### src/rtl/sweep_pkg.sv
`default_nettype none
// ============================================================================
//  Module      : sweep_pkg
//  Description : Shared types and MISR constants for the exhaustive sweep
//                stimulus controller.
//  Revision    : 1.0 - initial release
// ============================================================================
package sweep_pkg;

    typedef enum logic [2:0] {
        IDLE  = 3'd0,
        APPLY = 3'd1,
        WAIT  = 3'd2,
        EMIT  = 3'd3,
        FIN   = 3'd4
    } state_t;

    localparam logic [15:0] MISR_POLY = 16'h1021;
    localparam logic [15:0] MISR_SEED = 16'hFFFF;

    // One MISR step: shift, fold the feedback polynomial, then inject the response.
    function automatic logic [15:0] misr_next(input logic [15:0] cur,
                                              input logic [15:0] din);
        return {cur[14:0], 1'b0} ^ (cur[15] ? MISR_POLY : 16'h0000) ^ din;
    endfunction

endpackage
`default_nettype wire

### src/rtl/sweep_stim_ctrl_if.sv
`default_nettype none
// ============================================================================
//  Module      : sweep_stim_ctrl_if
//  Description : Control, netlist-drive and record bus of the sweep controller.
//  Revision    : 1.0 - initial release
// ============================================================================
interface sweep_stim_ctrl_if #(
    parameter int N_IN  = 4,
    parameter int N_OUT = 1
);
    logic             start;
    logic             abort;
    logic [N_IN-1:0]  dut_in;
    logic [N_OUT-1:0] dut_out;
    logic             rec_valid;
    logic             rec_ready;
    logic [N_IN-1:0]  rec_vec;
    logic [N_OUT-1:0] rec_resp;
    logic             busy;
    logic             done;
    logic [15:0]      sig;

    modport master (
        input  start, abort, dut_out, rec_ready,
        output dut_in, rec_valid, rec_vec, rec_resp, busy, done, sig
    );

    modport slave (
        output start, abort, dut_out, rec_ready,
        input  dut_in, rec_valid, rec_vec, rec_resp, busy, done, sig
    );
endinterface
`default_nettype wire

### src/rtl/sweep_misr16.sv
`default_nettype none
// ============================================================================
//  Module      : sweep_misr16
//  Description : 16-bit MISR (poly 0x1021, seed 0xFFFF) with clear and enable.
//  Revision    : 1.0 - initial release
// ============================================================================
module sweep_misr16
    import sweep_pkg::*;
(
    input  wire logic        CK,
    input  wire logic        reset,
    input  wire logic        clr_i,
    input  wire logic        en_i,
    input  wire logic [15:0] din_i,
    output logic      [15:0] sig_o
);

    logic [15:0] sig_q;

    always_ff @(posedge CK or negedge reset) begin
        if (!reset) begin
            sig_q <= MISR_SEED;
        end else if (clr_i) begin
            sig_q <= MISR_SEED;
        end else if (en_i) begin
            sig_q <= misr_next(sig_q, din_i);
        end
    end

    assign sig_o = sig_q;

endmodule
`default_nettype wire

### src/rtl/sweep_stim_ctrl.sv
`default_nettype none
// ============================================================================
//  Module      : sweep_stim_ctrl
//  Description : Walks a netlist through all 2^N_IN input patterns, emits each
//                {vector,response} record and folds responses into a MISR.
//  Revision    : 1.0 - initial release
// ============================================================================
module sweep_stim_ctrl
    import sweep_pkg::*;
#(
    parameter int N_IN   = 4,
    parameter int N_OUT  = 1,
    parameter int SETTLE = 1
) (
    input wire logic         CK,
    input wire logic         reset,
    sweep_stim_ctrl_if.master bus
);

    localparam int               CNT_W    = (SETTLE > 1) ? $clog2(SETTLE) : 1;
    localparam logic [CNT_W-1:0] CNT_LOAD = CNT_W'(SETTLE - 1);
    // Index is one bit wider than the vector so the terminal compare never sees a wrap.
    localparam logic [N_IN:0]    IDX_LAST = {1'b0, {N_IN{1'b1}}};

    state_t           state_q;
    logic [N_IN:0]    idx_q;
    logic [CNT_W-1:0] cnt_q;
    logic [N_IN-1:0]  dut_in_q;
    logic [N_IN-1:0]  rec_vec_q;
    logic [N_OUT-1:0] rec_resp_q;
    logic             rec_valid_q;
    logic             busy_q;
    logic             done_q;

    logic             misr_clr_d;
    logic             misr_en_d;
    logic [15:0]      misr_din_d;
    logic [15:0]      misr_sig;

    always_comb begin
        misr_clr_d              = (state_q == IDLE) && bus.start && !bus.abort;
        misr_en_d               = (state_q == EMIT) && rec_valid_q && bus.rec_ready && !bus.abort;
        misr_din_d              = '0;
        misr_din_d[N_OUT-1:0]   = rec_resp_q;
    end

    always_ff @(posedge CK or negedge reset) begin
        if (!reset) begin
            state_q     <= IDLE;
            idx_q       <= '0;
            cnt_q       <= '0;
            dut_in_q    <= '0;
            rec_vec_q   <= '0;
            rec_resp_q  <= '0;
            rec_valid_q <= 1'b0;
            busy_q      <= 1'b0;
            done_q      <= 1'b0;
        end else begin
            done_q <= 1'b0;
            if ((state_q != IDLE) && bus.abort) begin
                // Abort outranks everything; the MISR is left holding the partial signature.
                state_q     <= IDLE;
                rec_valid_q <= 1'b0;
                busy_q      <= 1'b0;
                dut_in_q    <= '0;
            end else begin
                case (state_q)
                    IDLE: begin
                        if (bus.start && !bus.abort) begin
                            state_q <= APPLY;
                            busy_q  <= 1'b1;
                            idx_q   <= '0;
                        end
                    end
                    APPLY: begin
                        dut_in_q <= idx_q[N_IN-1:0];
                        cnt_q    <= CNT_LOAD;
                        state_q  <= WAIT;
                    end
                    WAIT: begin
                        if (cnt_q == '0) begin
                            rec_resp_q  <= bus.dut_out;
                            rec_vec_q   <= idx_q[N_IN-1:0];
                            rec_valid_q <= 1'b1;
                            state_q     <= EMIT;
                        end else begin
                            cnt_q <= cnt_q - 1'b1;
                        end
                    end
                    EMIT: begin
                        if (rec_valid_q && bus.rec_ready) begin
                            rec_valid_q <= 1'b0;
                            if (idx_q == IDX_LAST) begin
                                state_q <= FIN;
                            end else begin
                                idx_q   <= idx_q + 1'b1;
                                state_q <= APPLY;
                            end
                        end
                    end
                    FIN: begin
                        done_q   <= 1'b1;
                        busy_q   <= 1'b0;
                        dut_in_q <= '0;
                        state_q  <= IDLE;
                    end
                    default: begin
                        state_q <= IDLE;
                    end
                endcase
            end
        end
    end

    sweep_misr16 u_misr (
        .CK    (CK),
        .reset (reset),
        .clr_i (misr_clr_d),
        .en_i  (misr_en_d),
        .din_i (misr_din_d),
        .sig_o (misr_sig)
    );

    assign bus.dut_in    = dut_in_q;
    assign bus.rec_valid = rec_valid_q;
    assign bus.rec_vec   = rec_vec_q;
    assign bus.rec_resp  = rec_resp_q;
    assign bus.busy      = busy_q;
    assign bus.done      = done_q;
    assign bus.sig       = misr_sig;

endmodule
`default_nettype wire
### src/flat_wrapper.sv
// flat-port wrapper written by rule: the top's interface ports become plain ports
module sweep_stim_ctrl_flat import sweep_pkg::*;
#(
    parameter int N_IN   = 4,
    parameter int N_OUT  = 1,
    parameter int SETTLE = 1
)
  (CK, reset, bus_start, bus_abort, bus_dut_out, bus_rec_ready, bus_dut_in, bus_rec_valid, bus_rec_vec, bus_rec_resp, bus_busy, bus_done, bus_sig);
  sweep_stim_ctrl_if #(.N_IN(N_IN), .N_OUT(N_OUT)) bus_i ();
  input wire logic CK;
  input wire logic reset;
  input wire logic [$bits(bus_i.start)-1:0] bus_start;
  input wire logic [$bits(bus_i.abort)-1:0] bus_abort;
  input wire logic [$bits(bus_i.dut_out)-1:0] bus_dut_out;
  input wire logic [$bits(bus_i.rec_ready)-1:0] bus_rec_ready;
  output wire logic [$bits(bus_i.dut_in)-1:0] bus_dut_in;
  output wire logic [$bits(bus_i.rec_valid)-1:0] bus_rec_valid;
  output wire logic [$bits(bus_i.rec_vec)-1:0] bus_rec_vec;
  output wire logic [$bits(bus_i.rec_resp)-1:0] bus_rec_resp;
  output wire logic [$bits(bus_i.busy)-1:0] bus_busy;
  output wire logic [$bits(bus_i.done)-1:0] bus_done;
  output wire logic [$bits(bus_i.sig)-1:0] bus_sig;
  assign bus_i.start = bus_start;
  assign bus_i.abort = bus_abort;
  assign bus_i.dut_out = bus_dut_out;
  assign bus_i.rec_ready = bus_rec_ready;
  assign bus_dut_in = bus_i.dut_in;
  assign bus_rec_valid = bus_i.rec_valid;
  assign bus_rec_vec = bus_i.rec_vec;
  assign bus_rec_resp = bus_i.rec_resp;
  assign bus_busy = bus_i.busy;
  assign bus_done = bus_i.done;
  assign bus_sig = bus_i.sig;
  sweep_stim_ctrl #(.N_IN(N_IN), .N_OUT(N_OUT), .SETTLE(SETTLE)) u_core (.CK(CK), .reset(reset), .bus(bus_i));
endmodule
### config.mk
export PLATFORM = asap7
export DESIGN_NAME = sweep_stim_ctrl_flat
export DESIGN_NICKNAME = d
export VERILOG_FILES = /design/src/rtl/sweep_pkg.sv /design/src/rtl/sweep_stim_ctrl_if.sv /design/src/rtl/sweep_misr16.sv /design/src/rtl/sweep_stim_ctrl.sv /design/src/flat_wrapper.sv
export SDC_FILE = /design/constraint.sdc
export NUM_CORES = 1
export LEC_CHECK = 0
export BUFFER_PORTS_ARGS = -buffer_cell BUFx2_ASAP7_75t_R
export CAP_MARGIN = 20
export CORE_ASPECT_RATIO = 0.5
export CORE_MARGIN = 0.5
export CORE_UTILIZATION = 50
export CORNER = BC
export CTS_CLUSTER_DIAMETER = 15
export DETAILED_ROUTE_END_ITERATION = 6
export HOLD_SLACK_MARGIN = 15.0
export PLACE_DENSITY_LB_ADDON = 0.1
export SETUP_SLACK_MARGIN = 2.0
export SLEW_MARGIN = 20
export SYNTH_ARGS = -nofsm -noshare
export SYNTH_HDL_FRONTEND = slang
export SYNTH_SLANG_ARGS = --single-unit
### constraint.sdc
# times in ps, capacitances in fF
create_clock -name CK -period 201 [get_ports CK]
set_clock_uncertainty 10 [all_clocks]
set_input_delay 40.2 -clock CK [delete_from_list [all_inputs] [get_ports CK]]
set_output_delay 40.2 -clock CK [all_outputs]
set_load 5 [all_outputs]
==> results of run 1 <==
-- logic make-up (layout without fill, tap and decap cells) --
logic type / count (synthesis) / in the layout
AND/OR/NAND/NOR: 66 / 66
AO/OA/AOI/OAI: 51 / 51
buffers and inverters: 48 / 97
flip-flops: 36 / 36
XOR/XNOR: 4 / 4
other: 1 / 36
-- synth_stat cells, drive strengths merged --
cell type and count:
INV 39, OAI22 3, OR4 3, BUF 9
OR3 4, TIEHI 1, NOR2 5, AND5 2
AOI21 3, AO33 1, AOI22 2, AND2 6
XOR2 1, AO32 3, AO222 1, OR5 2
NAND2 38, AO22 6, OAI21 1, OA211 2
AND3 3, DFFASRHQN 36, XNOR2 3, AO21 26
OA21 3, OR2 3
-- routing by layer --
| metal | up-vias | global-route usage | routed length [µm] |
|---|---|---|---|
| M1 | 799 | - | - |
| M2 | 1167 | 0.227 | 216 |
| M3 | 118 | 0.165 | 249 |
| M4 | 21 | 0.0333 | 44 |
| M5 | 0 | 0.0244 | 14 |
| M6 | 0 | 0 | 0 |
| M7 | - | 0 | 0 |
-- worst max-delay path by stage --
stage | endpoint | cells past startpoint
finish | u_core.idx_q[2] | 5
global route | u_core.u_misr.sig_o[12] | 6
CTS | u_core.idx_q[1] | 5
detailed placement | u_core.idx_q[2] | 5
floorplan | u_core.idx_q[2] | 5
global placement | u_core.idx_q[2] | 5
-- registers in the layout (all words and copies together) (netlist names) --
name and count:
u_core.bus.busy 1, u_core.bus.done 1, u_core.bus.dut_in 4, u_core.bus.rec_resp 1, u_core.bus.rec_valid 1, u_core.bus.rec_vec 4, u_core.idx_q 5, u_core.state_q 3
u_core.u_misr.sig_o 16
-- critical path, stage by stage, from the launching register on --
cell         delay [ps]
DFFASRHQNx1          46
BUFx3                24
NAND2x1              12
OR4x1                38
AO32x1               30
AO222x2              32
-- timing repair --
item,in CTS,in global routing
hold buffers,4,2
setup buffers,0,0
endpoints found under the setup margin,0,1
endpoints found under the hold margin,11,2
-- layout make-up --
cell class | instances | area, µm² | area share
clock buffer | 6 | 0.598 | 0.0171
clock inverter | 2 | 0.160 | 0.00458
inverter | 39 | 1.72 | 0.0491
multi-input combinational | 121 | 12.2 | 0.349
sequential | 36 | 13.6 | 0.390
tap | 38 | 1.11 | 0.0317
tie | 36 | 1.57 | 0.0450
timing repair buffer | 50 | 3.98 | 0.114
-- through the flow --
stage | power [mW] | utilization
global route | 0.887 | 0.645
finish | 0.863 | 0.645
detailed placement | 0.695 | 0.623
global placement | 0.693 | 0.623
floorplan | 0.612 | -
CTS | 0.865 | 0.642
-- power by group through the flow --
stage | Sequential, mW | Clock, mW | Combinational [mW]
2_1_floorplan | 0.327 | 0 | 0.285
3_3_place_gp | 0.322 | 0 | 0.371
3_5_place_dp | 0.323 | 0 | 0.372
4_1_cts | 0.316 | 0.174 | 0.375
5_1_grt | 0.318 | 0.179 | 0.389
6_report | 0.315 | 0.173 | 0.376
==> impl_metrics.json, run 1 <==
{
  "clk_latency_ps": 40,
  "globalRouteOverflowTotal": 0,
  "hold_violations": 0,
  "cts_tree": "done",
  "final_nets": 295,
  "fin_ws_ps": 4.77,
  "slew_violations": 0,
  "synth.avg_cell_area_um2": 0.138,
  "irDropWorstVdd_v": 0.0100,
  "core.rowCount": 19,
  "cts_max_level": 2,
  "path_clk_slew_ps": 26,
  "ctsResizeCount": 0,
  "io_buffer_count": 33,
  "drive_gt1_frac": 0.276,
  "synth_compound_area_frac": 0.193,
  "gp_congestion": 0.515,
  "finalNonFillerCells": 328,
  "mostFrequentLayoutCell": "BUFx2",
  "worst_pin_slew_ps": 114,
  "timing.hold.ws_ps": 23.3,
  "stdcell_area_um2": 35.0,
  "die_w_um": 11.7,
  "place_hpwl_um": 373,
  "synth_comb_area_leader": "simple AND/OR/NAND/NOR gates",
  "grt_pass1_wl_um": 855,
  "status": "finished clean",
  "synth_area_um2": 28.4,
  "r2r-start": "u_core.state_q[0]",
  "maxSlewHeadroom": 0.642,
  "worstSetupStartpointType": "flip-flop",
  "core-area_um2": 54.3,
  "num-fill-cells": 285,
  "yosysTopAreaCellShare": 0.481,
  "num_vias": 2105,
  "drtIter0Drc": 45,
  "synthAdderAreaFrac": 0,
  "hold_path_class": "in2async",
  "final_antenna_net_count": 0,
  "syn2layout_area_growth_pct": 23.4,
  "placedCellCount": 314,
  "cp.arrival_ps": 223,
  "crit_type": "reg2reg",
  "startpoint": "u_core.state_q[0]",
  "p_int_mw": 0.516,
  "seq_area_frac_synth": 0.481,
  "synthXorXnorAreaFrac": 0.0226,
  "finalSetupTns_ps": 0,
  "die_h_um": 6.33,
  "p_clk_frac": 0.200,
  "post-place-ws_ps": 10.7,
  "power_switching_mw": 0.347,
  "numCtsBuffers": 5,
  "clock_path_buffers": 2,
  "fin_crit_sh": 0.976,
  "synth.area.top_cells": "DFFASRHQNx1 48%, NAND2x1 12%, AO21x1 8.0%",
  "p_leak_nw": 19.5,
  "rsz0062_at_grt": "false",
  "route.detailed.drc": 0,
  "r2r_end": "u_core.idx_q[2]",
  "synthSimpleGateAreaFrac": 0.215,
  "power_switching_share": 0.402,
  "worst-path-max-fanout": 13,
  "yosys_warnings": 1,
  "ys_ff_latch": 36,
  "grt_util_all_layers": 0.0907,
  "grt_pass1_vias": 1853,
  "cts_root_buf": "BUFx2",
  "p_comb_frac": 0.435,
  "power_density_nw_per_um2": 24700,
  "finalSetupViolCount": 0,
  "min_period_ps": 196,
  "synth_top_area_cell": "DFFASRHQNx1",
  "ys_types": 30,
  "drt-total-wl_um": 525,
  "crit_required_ps": 227,
  "diodes": 0,
  "fmax_mhz": 5100,
  "cts_sinks": 36,
  "reg2reg_depth": 5,
  "post_drt_wl_per_cell_um": 1.60,
  "avgViaCountPerCell": 6.42,
  "grt_start_max_net_pins": 27,
  "synth_cells": 206,
  "dr.pass1.iters": 2,
  "start_util": 0.522,
  "place_area_um2": 33.8,
  "cp-end-kind": "flip-flop",
  "p_seq_frac": 0.365,
  "pin_count": 34,
  "die_area_um2": 73.7,
  "r2r_slack_ps": 5,
  "drv_cap": 0,
  "most-common-layout-cells": "44 x BUFx2, 38 x INVx1, 38 x NAND2x1"
}
Power figures use the tool's default switching activity.
==> inputs of run 2 (changes only) <==
--- a/config.mk
+++ b/config.mk
@@ -5,6 +5,7 @@
 export SDC_FILE = /design/constraint.sdc
 export NUM_CORES = 1
 export LEC_CHECK = 0
+export ABC_AREA = 1
 export BUFFER_PORTS_ARGS = -buffer_cell BUFx2_ASAP7_75t_R
 export CAP_MARGIN = 20
 export CORE_ASPECT_RATIO = 0.5
@@ -20,3 +21,4 @@
 export SYNTH_ARGS = -nofsm -noshare
 export SYNTH_HDL_FRONTEND = slang
 export SYNTH_SLANG_ARGS = --single-unit
+export TNS_END_PERCENT = 10
==> run 2 against run 1 <==
Die area increased by 5.0%. Fmax increased by 2.1%. Power increased by 43%. Highest routed layer unchanged. Non-clock buffer count stayed put. Largest cell class unchanged.
==> impl_metrics.json, run 2 <==
{
  "die_area_um2": 77.3,
  "reg2reg_depth": 7,
  "synth_top_area_cell": "DFFASRHQNx1",
  "core.rowCount": 20,
  "r2r_end": "u_core.idx_q[3]",
  "synth.avg_cell_area_um2": 0.145,
  "wl_m2_um": 201,
  "path_clk_slew_ps": 16,
  "globalRouteOverflowTotal": 0,
  "synth_area_um2": 30.0,
  "finalNonFillerCells": 333,
  "drt-total-wl_um": 492,
  "ys_types": 27,
  "yosysTopAreaCellShare": 0.455,
  "grt_pass1_wl_um": 829,
  "final_antenna_net_count": 0,
  "route.detailed.drc": 0,
  "rsz0062_at_grt": "false",
  "r2r-start": "u_core.state_q[0]",
  "post-place-ws_ps": 7.41,
  "wl_m3_um": 240,
  "hold_path_class": "in2reg",
  "drtIter0Drc": 47,
  "wl_m4_um": 33,
  "worst-path-max-fanout": 7,
  "gp_congestion": 0.532,
  "fin_crit_sh": 0.956,
  "slew_violations": 0,
  "worst_pin_slew_ps": 105,
  "synth.most_common_cell": "INVx1",
  "crit_type": "reg2reg",
  "io_buffer_count": 33,
  "timing.hold.ws_ps": 18.5,
  "netlist_top_cells_count": "40 x INVx1, 36 x DFFASRHQNx1, 25 x OAI21x1, 15 x NAND2x1, 14 x NOR2x1",
  "place_hpwl_um": 366,
  "pin_count": 34,
  "power_density_nw_per_um2": 33500,
  "grt_pass1_vias": 1837,
  "synthFlopType": "DFFASRHQNx1",
  "cp-end-kind": "flip-flop",
  "maxSlewHeadroom": 0.672,
  "fmax_mhz": 5200,
  "placedCellCount": 321,
  "synth.area.top_cells": "DFFASRHQNx1 46%, OAI21x1 9.7%, INVx1 5.8%",
  "seq_area_frac_synth": 0.455,
  "ctsResizeCount": 0,
  "die_w_um": 11.9,
  "clk_latency_ps": 41,
  "final_nets": 298,
  "hold_violations": 0,
  "ys_ff_latch": 36,
  "num_vias": 2015,
  "status": "finished clean",
  "startpoint": "u_core.state_q[0]",
  "drive_gt1_frac": 0.352,
  "most-common-layout-cells": "40 x INVx1, 36 x BUFx2, 36 x DFFASRHQNx1, 36 x TIEHIx1, 25 x OAI21x1",
  "p_leak_nw": 19.9,
  "drv_cap": 0,
  "cts_sinks": 36,
  "min_period_ps": 192,
  "synth_cells": 206,
  "core-area_um2": 58.6,
  "dr.pass1.iters": 2,
  "syn2layout_area_growth_pct": 22.8,
  "crit_required_ps": 220,
  "numCtsBuffers": 5,
  "cts_max_level": 2,
  "fin_ws_ps": 8.78,
  "cts_root_buf": "BUFx4",
  "grt_util_all_layers": 0.0861,
  "cp.arrival_ps": 211,
  "irDropWorstVdd_v": 0.0179,
  "finalSetupTns_ps": 0,
  "yosys_warnings": 1,
  "largest_reg_flops": 16,
  "avgViaCountPerCell": 6.05,
  "diodes": 0,
  "cts_tree": "done",
  "start_util": 0.511,
  "post_drt_wl_per_cell_um": 1.48,
  "finalSetupViolCount": 0,
  "worstSetupStartpointType": "flip-flop",
  "mostFrequentLayoutCell": "INVx1",
  "num-fill-cells": 320,
  "r2r_slack_ps": 9,
  "grt_start_max_net_pins": 27,
  "die_h_um": 6.47,
  "async_reset_ff_frac": 1.00,
  "cp-endpoint": "u_core.idx_q[3]",
  "clock_path_buffers": 2
}
## run 2: timing repair
item,in CTS,in global routing
hold buffers,2,1
hold endpoints to repair,10,1
setup endpoints to repair,0,5
setup buffers,0,1
## run 2: worst min path at each step
stage / startpoint / to / depth (start not counted)
floorplan: reset / u_core.u_misr.sig_o[0] / 0
global placement: u_core.bus.dut_in[3] / u_core.bus.dut_in[3] / 1
detailed placement: u_core.u_misr.sig_o[12] / u_core.u_misr.sig_o[13] / 1
CTS: reset / u_core.bus.rec_resp / 2
global route: bus_rec_ready / u_core.state_q[1] / 4
finish: bus_rec_ready / u_core.state_q[1] / 4
## run 2: per-stage QoR
stage | utilization | power, mW | instance area [µm²]
after floorplan | - | 0.908 | 31.5
after global placement | 0.606 | 1.03 | 35.5
after detailed placement | 0.606 | 1.04 | 35.5
after CTS | 0.625 | 1.23 | 36.6
after global routing | 0.628 | 1.27 | 36.8
final | 0.628 | 1.23 | 36.8
## run 2: layout make-up
type / instances / area [µm²] / area share
Timing Repair Buffer: 50 / 3.91 / 0.106
Clock buffer: 7 / 0.860 / 0.0234
Clock inverter: 1 / 0.0729 / 0.00198
Tie cell: 36 / 1.57 / 0.0428
Tap cell: 40 / 1.17 / 0.0317
Inverter: 43 / 1.98 / 0.0539
Multi-Input combinational cell: 120 / 13.6 / 0.369
Sequential cell: 36 / 13.6 / 0.371
## run 2: worst max-delay path: stages (launching register included)
cell and delay (ps):
DFFASRHQNx1 53, BUFx3 26, NOR2x2 12, NAND2x2 10, BUFx3 20, NOR3x1 23
OAI21x1 13, NAND2x2 10
## run 2: logic make-up after synthesis
group                     share of synthesized area
buffers and inverters                        0.0900
and+or+nand+nor                               0.236
AOI/OAI and AO/OA                             0.195
xor gates and xnor gates                     0.0214
other                                       0.00146
DFF                                           0.455
## run 2: layer usage
| metal | track usage | share of wire | up-vias |
|---|---|---|---|
| M1 | - | - | 781 |
| M2 | 0.206 | 0.41 | 1115 |
| M3 | 0.168 | 0.49 | 90 |
| M4 | 0.0260 | 0.067 | 29 |
| M5 | 0.0271 | 0.035 | 0 |
| M6 | 0 | 0 | 0 |
| M7 | 0 | 0 | - |
## run 2: report_power, final
| part | switching, mW | internal [mW] |
|---|---|---|
| clock | 0.0928 | 0.107 |
| combinational | 0.372 | 0.256 |
| sequential | 0.0718 | 0.333 |
==> inputs of run 3 (changes only) <==
--- a/config.mk
+++ b/config.mk
@@ -16,6 +16,7 @@
 export DETAILED_ROUTE_END_ITERATION = 6
 export HOLD_SLACK_MARGIN = 15.0
 export PLACE_DENSITY_LB_ADDON = 0.1
+export RECOVER_POWER = 100
 export SETUP_SLACK_MARGIN = 2.0
 export SLEW_MARGIN = 20
 export SYNTH_ARGS = -nofsm -noshare
==> run 3 against run 2 <==
Die area unchanged. Register-to-register slack about the same. Critical endpoint unchanged. Final area decreased by 0.16%. Critical path depth unchanged. Via count unchanged. Critical path type unchanged.
==> impl_metrics.json, run 3 (synthesized netlist as in run 2, its figures left out) <==
{
  "worstSetupStartpointType": "flip-flop",
  "largest_reg_flops": 16,
  "seqCellArea_um2": 13.6,
  "io_buffer_count": 33,
  "num_vias": 2015,
  "maxSlewHeadroom": 0.673,
  "drv_cap": 0,
  "dr.pass1.iters": 2,
  "worst-path-max-fanout": 7,
  "slew_violations": 0,
  "die_area_um2": 77.3,
  "drtIter0Drc": 47,
  "grt_util_all_layers": 0.0861,
  "finalSetupTns_ps": 0,
  "use_m3": 0.168,
  "fin_crit_sh": 0.959,
  "hold_path_class": "in2reg",
  "cp.arrival_ps": 212,
  "cts_sinks": 36,
  "crit_chain": "BUFx3 > NOR2x2 > NAND2x2 > BUFx3 > NOR3x1 > OAI21x1 > NAND2x2",
  "clock_path_buffers": 2,
  "clk_latency_ps": 41,
  "irDropWorstVdd_v": 0.0178,
  "syn2layout_area_growth_pct": 22.6,
  "place_hpwl_um": 366,
  "grt_pass1_vias": 1837,
  "avgViaCountPerCell": 6.05,
  "globalRouteOverflowTotal": 0,
  "min_period_ps": 193,
  "cp-end-kind": "flip-flop",
  "cts_tree": "done",
  "crit_type": "reg2reg",
  "core-area_um2": 58.6,
  "worst_pin_slew_ps": 105,
  "die_h_um": 6.47,
  "numCtsBuffers": 5,
  "p_leak_nw": 19.9,
  "hold_violations": 0,
  "gp_congestion": 0.532,
  "finalSetupViolCount": 0,
  "rsz0062_at_grt": "false",
  "grtUsagem2": 0.206,
  "multi_input_area_um2": 13.6,
  "crit_required_ps": 220,
  "num-fill-cells": 324,
  "mostFrequentLayoutCell": "INVx1",
  "final_nets": 298,
  "cpMaxStageDelayCell": "DFFASRHQNx1",
  "path_buf_inv": 2,
  "top_usage_layer": "M2",
  "pin_count": 34,
  "max_stage_delay_ps": 53,
  "drt-total-wl_um": 492,
  "drive_gt1_frac": 0.348,
  "status": "finished clean",
  "cts_max_level": 2,
  "cts_root_buf": "BUFx4",
  "path_clk_slew_ps": 16,
  "final_antenna_net_count": 0,
  "diodes": 0,
  "fin_ws_ps": 8.23,
  "post_drt_wl_per_cell_um": 1.48,
  "die_w_um": 11.9,
  "post-place-ws_ps": 7.41,
  "route.detailed.drc": 0,
  "cp_top_family": "simple AND/OR/NAND/NOR gates",
  "globalRoutem4Util": 0.0260,
  "grt_pass1_wl_um": 829,
  "start_util": 0.511,
  "power_density_nw_per_um2": 33400,
  "most-common-layout-cells": "41 x INVx1, 39 x BUFx2, 36 x DFFASRHQNx1, 36 x TIEHIx1, 25 x OAI21x1",
  "fmax_mhz": 5190,
  "grt_start_max_net_pins": 27,
  "core.rowCount": 20
}
[run 3: changes by cell type in the layout (fill, tap and decap cells not counted)]
cell | before | now
INVx1 | 40 | 41
BUFx3 | 13 | 10
BUFx2 | 36 | 39
INVx2 | 1 | 0
[run 3: area by class of cell]
cell class	instances	share of cell area
Clock buffer	7	0.0234
Inverter	43	0.0536
Sequential cell	36	0.372
Tap cell	40	0.0318
Multi-Input combinational cell	120	0.370
Clock inverter	1	0.00198
Tie cell	36	0.0429
Timing Repair Buffer	50	0.105
[run 3: worst reg2reg max path, delay by kind of cell, from the launching register on]
kind            cells  stage delay (ps)
compound gates      1               14
buf+inv             2               48
flops               1               53
simple gates        4               56
[run 3: timing repair]
| action | 4_1_cts | 5_1_grt |
|---|---|---|
| hold buffers | 2 | 1 |
| resized for setup | 0 | 0 |
| setup buffers | 0 | 1 |
| endpoints found under the hold margin | 10 | 1 |
| setup endpoints to repair | 0 | 5 |
[run 3: worst paths after layout]
| path | startpoint | endpoint | slack [ps] | depth (start not counted) |
|---|---|---|---|---|
| worst max-delay path | u_core.state_q[0] | u_core.idx_q[3] | 8 | 7 |
| worst min-delay path | bus_rec_ready | u_core.state_q[1] | 19 | 4 |
| worst max register to register | u_core.state_q[0] | u_core.idx_q[3] | 8 | 7 |
| worst min register to register | u_core.u_misr.sig_o[12] | u_core.u_misr.sig_o[13] | 27 | 1 |
| max in group asynchronous | reset | u_core.state_q[1] | 89 | 4 |
| min in group asynchronous | reset | u_core.bus.rec_resp | 28 | 3 |
[run 3: metal layers]
metal | wire [µm] | part of all wire
M4 | 33 | 0.067
M3 | 240 | 0.49
M6 | 0 | 0
M7 | 0 | 0
M5 | 17 | 0.035
M2 | 201 | 0.41
[run 3: power by group]
| part | leakage [nW] | internal, mW | switching [mW] |
|---|---|---|---|
| logic | 15.0 | 0.253 | 0.371 |
| registers | 4.10 | 0.333 | 0.0709 |
| clock network | 0.734 | 0.107 | 0.0928 |
| total | 19.9 | 0.693 | 0.535 |
[run 3: metrics by stage]
step	instances	util	total power, mW	hold slack, ps	area (µm²)
2_1_floorplan	241	-	0.908	4.41	31.5
3_3_place_gp	321	0.606	1.03	27.9	35.5
3_5_place_dp	321	0.606	1.04	27.9	35.5
4_1_cts	331	0.625	1.23	17.1	36.6
5_1_grt	333	0.627	1.27	17.8	36.7
6_report	333	0.627	1.23	18.5	36.7
